$ cat src/rtl/pipe_ctrl.sv
// pipe_ctrl: pipeline stall merge, exception/eret flush sequencing and stall tracking
// Ports:
//   clk, rst                           clock, asynchronous active-high reset
//   stallreq_id/ex/mem                 per-stage stall requests
//   excepttype, cp0_epc                exception code from MEM (0 = none), current EPC
//   stall[5:0]                         hold vector: PC, IF/ID, ID/EX, EX/MEM, MEM/WB, WB
//   flush, new_pc                      one-cycle flush with its redirect address
//   stall_timeout, stall_cycles        sticky watchdog flag, total stalled-cycle count
module pipe_ctrl #(
  parameter logic [31:0] EXC_VECTOR  = 32'h0000_0020,
  parameter logic [31:0] ERET_CODE   = 32'h0000_000e,
  parameter logic [15:0] STALL_LIMIT = 16'd255
) (
  input  logic        clk,
  input  logic        rst,
  input  logic        stallreq_id,
  input  logic        stallreq_ex,
  input  logic        stallreq_mem,
  input  logic [31:0] excepttype,
  input  logic [31:0] cp0_epc,
  output logic [5:0]  stall,
  output logic        flush,
  output logic [31:0] new_pc,
  output logic        stall_timeout,
  output logic [31:0] stall_cycles
);
  typedef enum logic {RUN, FLUSH} state_t;
  state_t state, state_nxt;
  logic [15:0] cnt;
  logic        exc;
  logic        stalled;
  assign exc     = state == RUN && excepttype != 32'h0;
  assign stalled = stall != 6'b000000;
  always_ff @(posedge clk or posedge rst)
    if (rst) state <= RUN;
    else     state <= state_nxt;
  always_comb state_nxt = exc ? FLUSH : RUN;
  // An exception (or the flush cycle itself) overrides every stall request.
  always_comb begin
    flush = state == FLUSH;
    stall = (state == FLUSH || exc) ? 6'b000000 :
            stallreq_mem            ? 6'b011111 :
            stallreq_ex             ? 6'b001111 :
            stallreq_id             ? 6'b000111 : 6'b000000;
  end
  always_ff @(posedge clk or posedge rst)
    if (rst) new_pc <= 32'h0;
    else if (exc) new_pc <= excepttype == ERET_CODE ? cp0_epc : EXC_VECTOR;
  // Flag trips on the edge that brings cnt up to the limit.
  always_ff @(posedge clk or posedge rst)
    if (rst) begin
      cnt           <= 16'h0;
      stall_timeout <= 1'b0;
      stall_cycles  <= 32'h0;
    end else begin
      cnt           <= !stalled ? 16'h0 : cnt == STALL_LIMIT ? cnt : cnt + 16'h1;
      stall_timeout <= stall_timeout | (stalled && cnt == STALL_LIMIT - 16'h1);
      stall_cycles  <= stall_cycles + {31'h0, stalled};
    end
endmodule

$ cat config.mk
export PLATFORM = ihp-sg13g2
export DESIGN_NAME = pipe_ctrl
export DESIGN_NICKNAME = d
export VERILOG_FILES = /design/src/rtl/pipe_ctrl.sv
export SDC_FILE = /design/constraint.sdc
export NUM_CORES = 1
export LEC_CHECK = 0
export BUFFER_PORTS_ARGS = -buffer_cell sg13g2_buf_2
export CORE_MARGIN = 18
export CORE_UTILIZATION = 44
export DETAILED_ROUTE_END_ITERATION = 6
export PLACE_DENSITY = 0.75
export SLEW_MARGIN = 30
export SYNTH_ARGS = -nofsm -noshare
export SYNTH_HDL_FRONTEND = slang
export SYNTH_SLANG_ARGS = --single-unit
$ cat constraint.sdc
create_clock -name clk -period 1.9 [get_ports clk]
set_input_delay 0.19 -clock clk [delete_from_list [all_inputs] [get_ports clk]]
set_output_delay 0.19 -clock clk [all_outputs]
set_load 0.01 [all_outputs]
$ cat ihp-sg13g2_excerpts/config.mk
# Some lines of ihp-sg13g2/config.mk
# A value set with ?= is a default, which the design's own settings replace.
export DONT_USE_CELLS += \
sg13g2_lgcp_1 \
sg13g2_sighold \
sg13g2_slgcp_1 \
sg13g2_dfrbp_2
export IO_PLACER_V ?= Metal2
export IO_PLACER_H ?= Metal3
export MIN_ROUTING_LAYER    ?= Metal2
export MAX_ROUTING_LAYER    ?= Metal5
$ cat ihp-sg13g2_excerpts/tech.lef
# Some lines of ihp-sg13g2/lef/sg13g2_tech.lef
LAYER Metal2
  TYPE ROUTING ;
  DIRECTION VERTICAL ;
  PITCH 0.48 ;
  WIDTH 0.20 ;
END Metal2
LAYER Metal3
  TYPE ROUTING ;
  DIRECTION HORIZONTAL ;
  PITCH 0.42 ;
  WIDTH 0.20 ;
END Metal3
LAYER Metal4
  TYPE ROUTING ;
  DIRECTION VERTICAL ;
  PITCH 0.48 ;
  WIDTH 0.20 ;
END Metal4
LAYER Metal5
  TYPE ROUTING ;
  DIRECTION HORIZONTAL ;
  PITCH 0.42 ;
  WIDTH 0.20 ;
END Metal5
# Some lines of ihp-sg13g2/lef/sg13g2_stdcell.lef
SITE CoreSite
  CLASS CORE ;
  SIZE 0.48 BY 3.78 ;
END CoreSite
$ cat ihp-sg13g2_excerpts/setRC.tcl
# Some lines of ihp-sg13g2/setRC.tcl
# kohm/um and pF/um, for estimates until the routed wires are extracted.
set_layer_rc -layer Metal2 -resistance 2.53519E-03 -capacitance 1.69121E-04
set_layer_rc -layer Metal3 -resistance 1.54329E-03 -capacitance 1.82832E-04
set_layer_rc -layer Metal4 -resistance 6.31424E-04 -capacitance 1.66454E-04
set_layer_rc -layer Metal5 -resistance 6.84051E-04 -capacitance 8.57431E-05
set_wire_rc -signal -resistance 2.07259E-03 -capacitance 1.73072E-04
set_wire_rc -clock -resistance 2.48603E-03 -capacitance 1.44812E-04
$ cat ihp-sg13g2_excerpts/cells.lib
/* Parts of the Liberty data used for synthesis and timing (excerpt, values as in the source).
   Cells: for some kinds of gate, the type with the most instances after synthesis. It also covers
   part of the worst setup path after synthesis. Some of that path's arcs have their delay table,
   with only the index points near the path's slews and loads. Where several tables fit an arc's
   edges, the slowest sets its delay; tables that set no delay on this path are left out. The other
   tables are samples, cut to their first index points. Everything else is left out. */
/* ihp-sg13g2/lib/sg13g2_stdcell_typ_1p20V_25C.lib */
library (sg13g2_stdcell_typ_1p20V_25C) {
  delay_model : table_lookup;
  capacitive_load_unit (1,pf);
  leakage_power_unit : "1pW";
  time_unit : "1ns";
  voltage_unit : "1V";
  nom_temperature : 25;
  nom_voltage : 1.2;
  operating_conditions (sg13g2_stdcell_typ_1p20V_25C) {
    process : 1;
    temperature : 25;
    voltage : 1.2;
  }
  power_lut_template (POWER_7x7ds1) {
    variable_1 : input_transition_time;
    variable_2 : total_output_net_capacitance;
  }
  lu_table_template (TIMING_DELAY_7x7ds1) {
    variable_1 : input_net_transition;
    variable_2 : total_output_net_capacitance;
  }
  power_lut_template (passive_POWER_7x1ds1) {
    variable_1 : input_transition_time;
  }
  cell (sg13g2_buf_2) {
    area : 9.072;
    pin (X) {
      direction : "output";
      function : "A";
      timing () {
        related_pin : "A";
        timing_sense : positive_unate;
        timing_type : combinational;
        cell_fall (TIMING_DELAY_7x7ds1) {
          index_1 ("0.0186, 0.0966");
          index_2 ("0.001, 0.0468");
          values ( \
            "0.0610477, 0.122568", \
            "0.0973287, 0.160149" \
          );
        }
      }
    }
    pin (A) {
      direction : "input";
      capacitance : 0.00261926;
    }
  }
  cell (sg13g2_dfrbpq_1) {
    area : 48.9888;
    cell_leakage_power : 510.516;
    pin (Q) {
      direction : "output";
      function : "IQ";
    }
    pin (CLK) {
      direction : "input";
      capacitance : 0.00276968;
      internal_power () {
        rise_power (passive_POWER_7x1ds1) {
          index_1 ("0.0186, 0.0966, 0.174");
          values ( \
            "0.0110468, 0.0106605, 0.0106869" \
          );
        }
      }
    }
    pin (D) {
      direction : "input";
      capacitance : 0.00141962;
    }
    pin (RESET_B) {
      direction : "input";
      capacitance : 0.00508666;
    }
    ff (IQ,IQN) {
      clear : "RESET_B'";
      clocked_on : "CLK";
      next_state : "D";
    }
  }
  cell (sg13g2_inv_1) {
    area : 5.4432;
    cell_leakage_power : 63.0032;
    pin (Y) {
      direction : "output";
      function : "!(A)";
    }
    pin (A) {
      direction : "input";
      capacitance : 0.00286745;
    }
  }
  cell (sg13g2_nand2_1) {
    area : 7.2576;
    cell_leakage_power : 81.2456;
    pin (Y) {
      direction : "output";
      function : "!(A*B)";
      internal_power () {
        related_pin : "B";
        rise_power (POWER_7x7ds1) {
          index_1 ("0.0186, 0.0966, 0.174");
          index_2 ("0.001, 0.0234");
          values ( \
            "0.00191815, 0.00206323", \
            "0.00176814, 0.00192937", \
            "0.00188254, 0.00186873" \
          );
        }
      }
    }
    pin (A) {
      direction : "input";
      capacitance : 0.00288593;
    }
    pin (B) {
      direction : "input";
      capacitance : 0.00297812;
    }
  }
  cell (sg13g2_nand4_1) {
    area : 10.8864;
    pin (Y) {
      direction : "output";
      function : "!(A*B*C*D)";
      timing () {
        related_pin : "D";
        timing_sense : negative_unate;
        timing_type : combinational;
        cell_fall (TIMING_DELAY_7x7ds1) {
          index_1 ("0.0186, 0.0966, 0.174");
          index_2 ("0.001, 0.0234, 0.039");
          values ( \
            "0.0829563, 0.26089, 0.383439", \
            "0.108794, 0.289985, 0.412895", \
            "0.1265, 0.313436, 0.436884" \
          );
        }
      }
    }
    pin (A) {
      direction : "input";
      capacitance : 0.00287103;
    }
    pin (B) {
      direction : "input";
      capacitance : 0.00301034;
    }
    pin (C) {
      direction : "input";
      capacitance : 0.00302907;
    }
    pin (D) {
      direction : "input";
      capacitance : 0.00299934;
    }
  }
  cell (sg13g2_or4_1) {
    area : 14.5152;
    pin (X) {
      direction : "output";
      function : "(A+B+C+D)";
      timing () {
        related_pin : "B";
        timing_sense : positive_unate;
        timing_type : combinational;
        cell_fall (TIMING_DELAY_7x7ds1) {
          index_1 ("0.174, 0.3294");
          index_2 ("0.001, 0.0234");
          values ( \
            "0.227657, 0.315357", \
            "0.258387, 0.349032" \
          );
        }
      }
    }
    pin (A) {
      direction : "input";
      capacitance : 0.00258785;
    }
    pin (B) {
      direction : "input";
      capacitance : 0.00249715;
    }
    pin (C) {
      direction : "input";
      capacitance : 0.00246439;
    }
    pin (D) {
      direction : "input";
      capacitance : 0.00238229;
    }
  }
  cell (sg13g2_xnor2_1) {
    area : 14.5152;
    pin (Y) {
      direction : "output";
      function : "!(A^B)";
      timing () {
        related_pin : "B";
        timing_sense : positive_unate;
        timing_type : combinational;
        when : "A";
        cell_fall (TIMING_DELAY_7x7ds1) {
          index_1 ("0.0966, 0.174");
          index_2 ("0.001, 0.0234");
          values ( \
            "0.103958, 0.197621", \
            "0.124748, 0.219568" \
          );
        }
      }
    }
    pin (A) {
      direction : "input";
      capacitance : 0.00562179;
    }
    pin (B) {
      direction : "input";
      capacitance : 0.00508831;
    }
  }
}
## Word-level counts from Yosys, hierarchy flattened

Cells that the tools add are included.

| storage, ports and cells | value |
|---|---|
| word-level logic and storage cells | 26 |
| bits in registers | 82 |
| input port bits | 69 |

| cells by class | value |
|---|---|
| multiplexer cells | 8 |
| reduce and logical (&&, ||, !) cells | 5 |
| equal/unequal tests | 4 |
| $add $sub $neg | 2 |
| bitwise logic cells | 2 |

Operator list:

| kind | number |
|---|---|
| adder 32 x 1 -> 32 bit | 1 |
| equality test 16 x 8 -> 1 bit, second input constant | 2 |
| equality test 32 x 4 -> 1 bit, second input constant | 1 |
| two-way mux 16 bit | 2 |
| two-way mux 32 bit | 1 |
| nonzero test 32 bit | 1 |
| adder 16 x 1 -> 16 bit, second input constant | 1 |
| two-way mux 5 bit | 2 |
| nonzero test 6 bit | 1 |
| two-way mux 4 bit | 1 |
| two-way mux 3 bit | 1 |
| logical AND 1 bit | 2 |
| inequality test 2 bit, second input constant | 1 |
| logical OR 1 bit | 1 |
| two-way mux 1 bit | 1 |
| NOT 1 bit | 1 |
| bitwise OR 1 bit | 1 |

## Longest topological paths before layout

| depth | value |
|---|---|
| word-level depth | 7 |
| gate-level depth with buffers | 7 |

## Worst setup path after synthesis

OpenSTA, ideal clock, no wires.

| timing | value |
|---|---|
| path kind | input -> register |
| start | input port excepttype[25] |
| end | register stall_cycles[3] |
| arrival time | 1.246 ns |
| library setup time | 0.124 ns |
| cell stages on the path | 7 |
| setup slack | 0.531 ns |
| data required time | 1.776 ns |
| cell sequence | nor4_1 nand4_1 or4_1 buf_2 inv_2 nand4_1 xnor2_1 |

| between the ends | value |
|---|---|
| cells in the longest elaborated chain, start to end | 6 |

RTL lines:

| what | RTL line | source |
|---|---|---|
| start, declared | 19 | `input logic [31:0] excepttype,` |
| nonzero test 32 bit | 32 | `assign exc = state == RUN && excepttype != 32'h0;` |
| logical AND 1 bit | 32 |  |
| logical OR 1 bit | 41 | `stall = (state == FLUSH \|\| exc) ? 6'b000000 :` |
| two-way mux 5 bit | 41 |  |
| named net stall[0] | 21 | `output logic [5:0] stall,` |
| nonzero test 6 bit | 33 | `assign stalled = stall != 6'b000000;` |
| adder 32 x 1 -> 32 bit | 58 | `stall_cycles <= stall_cycles + {31'h0, stalled};` |
| end signal, assigned | 58 |  |
| end, declared | 25 | `output logic [31:0] stall_cycles` |

The timed path passes the listed nets, and every way through them passes these cells.
A chain may end at the register's enable or synchronous reset.

## Worst setup path in the final report

| timing | value |
|---|---|
| start | input port excepttype[25] |
| end | output port stall[4] |

| between the ends | value |
|---|---|
| cells in the longest elaborated chain, start to end | 4 |

RTL lines:

| what | RTL line |
|---|---|
| nonzero test 32 bit | 32 |
| logical AND 1 bit | 32 |
| logical OR 1 bit | 41 |
| two-way mux 5 bit | 41 |
| end, declared | 21 |

No other way between the ends.

## The excerpt's cells in the synthesized netlist

Instances and area:

| cell | number | area of all instances (um^2) |
|---|---|---|
| dfrbpq_1 | 82 | 4017.1 |
| nand2_1 | 49 | 355.6 |
| inv_1 | 43 | 234.1 |
| xnor2_1 | 38 | 551.6 |
| nand4_1 | 22 | 239.5 |
| or4_1 | 4 | 58.1 |
| buf_2 | 2 | 18.1 |
| other types (20) | 138 | 1293.6 |
| total | 378 | 6767.7 |

## Cell delays on the worst setup path before layout

OpenSTA, ideal clock, no wires.

| start of the path | value |
|---|---|
| path kind | input -> register |
| input arrival | 0.1900 ns |

Arcs:

| cell | timing arc | edges | slew at the input (ns) | load capacitance (pF) | arc delay (ns) | output arrival (ns) |
|---|---|---|---|---|---|---|
| nor4_1 | A -> Y | fall -> rise | 0.0000 | 0.0031 | 0.1351 | 0.3251 |
| nand4_1 | D -> Y | rise -> fall | 0.1148 | 0.0174 | 0.2465 | 0.5716 |
| or4_1 | B -> X | fall -> fall | 0.2255 | 0.0026 | 0.2441 | 0.8156 |
| buf_2 | A -> X | fall -> fall | 0.0434 | 0.0335 | 0.1166 | 0.9322 |
| inv_2 | A -> Y | fall -> rise | 0.0632 | 0.0268 | 0.0729 | 1.0051 |
| nand4_1 | D -> Y | rise -> fall | 0.0676 | 0.0051 | 0.1318 | 1.1370 |
| xnor2_1 | B -> Y | fall -> fall | 0.1081 | 0.0014 | 0.1088 | 1.2458 |

| end of the path | value |
|---|---|
| arrival time | 1.2458 ns |
| data required time | 1.7764 ns |
| setup slack | 0.5305 ns |

==> flow_metrics.env <==
export IMPL_outcome="complete, but fails checks"
export IMPL_violations="fanout limit"
export IMPL_cts_buffers=17
export IMPL_initial_utilization_pct=45.4
export IMPL_ant_nets=0
export IMPL_rrSetupSlack_ns=0.30
export IMPL_setup_viol=0
export IMPL_cts_resized=0
export IMPL_antennaDiodeCount=0
export IMPL_worstRegToRegCells=6
export IMPL_whs_path_depth=3
export IMPL_die_area_mm2=0.0256
export IMPL_synth_area_leaders="dfrbpq_1 59%, xnor2_1 8.2%, nand2_1 5.3%"
export IMPL_dp_hpwl_um=11800
export IMPL_min_period_over_period_pct=90.3
export IMPL_wl_metal3_um=6860
export IMPL_p_leak_nw=435
export IMPL_grt_max_degree=17
export IMPL_min_to="new_pc[16]"
export IMPL_via_count=3265
export IMPL_grt_pass1_wl_um=22800
export IMPL_final_common_cell="buf_2"
export IMPL_path_clk_slew_ns=0.03
export IMPL_drive_above_1_share_pct=27.2
export IMPL_syn_nets=447
export IMPL_required_ns=1.71
export IMPL_grt_pass1_vias=3367
export IMPL_clock_fmax_mhz=583
export IMPL_core_mm2=0.0149
export IMPL_end_kind="primary output"
export IMPL_gr_total_overflow=0
export IMPL_clock_sinks=82
export IMPL_avgSynthCellArea_um2=17.9
export IMPL_area_growth_pct=30.9
export IMPL_clock_path_buffers=2
export IMPL_fin_hold_ws_ns=0.0176
export IMPL_powerDensity_mw_per_mm2=400
export IMPL_syn_inst=378
export IMPL_hold_start="cp0_epc[16]"
export IMPL_die_w_um=160
export IMPL_port_buffers=139
export IMPL_cts_tree="built"
export IMPL_dr_pass1_iters=4
export IMPL_drt_wl_total_um=14900
export IMPL_ir_drop_uv=4420
export IMPL_grtUsageTotal_pct=7.87
export IMPL_final_hold_viol_count=0
export IMPL_skew_ns=0.00610
export IMPL_rsz0062_at_grt="no"
export IMPL_yosysSeqAreaShare_pct=59.4
export IMPL_fin_cells=580
export IMPL_tns_ns=0
export IMPL_fin_nets=637
export IMPL_crit_arrival_ns=1.52
export IMPL_max_cap_violations=0
export IMPL_place_congestion=0.615
export IMPL_synth_seq_cells=82
export IMPL_period_needed_ns=1.71
export IMPL_drv_fanout=1
export IMPL_utilization_pct=59.4
export IMPL_antenna_found_initial=0
export IMPL_die_h_um=160
export IMPL_min_path_type="primary input to register"
export IMPL_wl_metal4_um=277
export IMPL_io_pin_count=141
export IMPL_slew_headroom_pct=80.4
export IMPL_cts_htree_levels=4
export IMPL_critical_path_class="primary input to primary output"
export IMPL_syn_area_mm2=0.00677
export IMPL_taps=0
export IMPL_synth_flop_cell="dfrbpq_1"
export IMPL_final_cell_mix="139 x buf_2, 82 x dfrbpq_1, 57 x inv_1, 49 x nand2_1, 38 x xnor2_1"
export IMPL_post_dp_cell_area_mm2=0.00815
export IMPL_routed_top_layer="Metal4"
export IMPL_ys_warn_count=1
export IMPL_wl_metal2_um=7760
export IMPL_maxSlewViolCount=0
export IMPL_design_area_mm2=0.00886
export IMPL_synth_area_leader_cell="dfrbpq_1"
export IMPL_first_iter_violations=137
export IMPL_rr_endpoint="stall_cycles[26]"
export IMPL_dp_cells=534
export IMPL_critPathLaunchType="primary input"
export IMPL_r2r_start="stall_cycles[1]"
export IMPL_synth_distinct_cells=27
export IMPL_worstSkewPairLatency_ns=0.33
export IMPL_yosysTopAreaCellShare_pct=59.4
export IMPL_vias_per_cell=5.63
export IMPL_drc=0
export IMPL_cp_max_fo=7
export IMPL_std_cell_rows=32
export IMPL_max_slew_worst_pin_slew_ns=0.491
export IMPL_routedWlPerCell_um=25.7
export IMPL_root_buffer="buf_4"
per-stage QoR:
| stage | total power, mW | setup WS [ns] |
|---|---|---|
| after floorplan | 2.38 | 0.0808 |
| after global placement | 2.43 | 0.261 |
| after detailed placement | 2.43 | 0.157 |
| after CTS | 3.55 | 0.156 |
| after global routing | 3.64 | 0.0394 |
| final | 3.54 | 0.185 |
cell usage after synthesis (all sizes together), types with 5 or more instances:
cell type	n
xnor2	38
nor4	12
buf	14
nand4	22
o21ai	32
nor3	12
dfrbpq	82
inv	44
and2	8
xor2	5
nand2	49
nand3	13
a21oi	7
nor2	19
state kept, by name (all words and copies together) (netlist names):
register	count
new_pc	32
stall_cycles	32
stall_timeout	1
flush	1
cnt	16
worst max-delay path: stages:
cell and delay [ns]:
buf_2 0.06, nor4_1 0.17, nand4_1 0.32, nor3_1 0.19, buf_1 0.20, buf_1 0.16, and3_1 0.15, buf_2 0.09
worst max path at each step:
stage / startpoint / endpoint / slack, ns / cells past startpoint
finish: excepttype[25] / stall[4] / 0.19 / 8
floorplan: rst / cnt[0] / 0.08 / 1
global route: excepttype[25] / stall[4] / 0.04 / 8
global placement: excepttype[27] / stall[4] / 0.26 / 8
detailed placement: excepttype[17] / stall[4] / 0.16 / 8
CTS: excepttype[17] / stall[4] / 0.16 / 8
where the power goes:
part / switching [mW] / total, mW / internal (mW)
logic: 0.0422 / 0.101 / 0.0584
registers: 0.000000000726 / 2.33 / 2.33
clock network: 0.458 / 1.11 / 0.656
total: 0.500 / 3.54 / 3.04
final cells by class:
cell class,instances,area (um2)
timing repair buffer,185,1730
fill,776,6060
sequential,82,4020
tie,1,7.26
clock buffer,17,392
inverter,44,241
clock inverter,14,76.2
multi-input combinational,237,2400
kinds of logic (layout without fill, tap and decap cells):
| logic type | Yosys count | after routing | share of synthesized area, % |
|---|---|---|---|
| simple gates | 153 | 153 | 20.6 |
| flops | 82 | 82 | 59.4 |
| other cells | 1 | 1 | 0.107 |
| xor+xnor | 43 | 43 | 9.22 |
| compound gates | 41 | 41 | 5.58 |
| buf+inv | 58 | 260 | 5.12 |
routing by layer:
layer / global-route usage, % / up-vias
Metal1: - / 1717
Metal2: 19.1 / 1510
Metal3: 12.8 / 38
Metal4: 0.248 / 0
Metal5: 0 / -
what timing repair did:
action / CTS / global route
hold buffers: 1 / 14
hold endpoints to repair: 1 / 14
setup buffers: 0 / 0
setup endpoints to repair: 0 / 0
(Power assumes the default switching activity.)
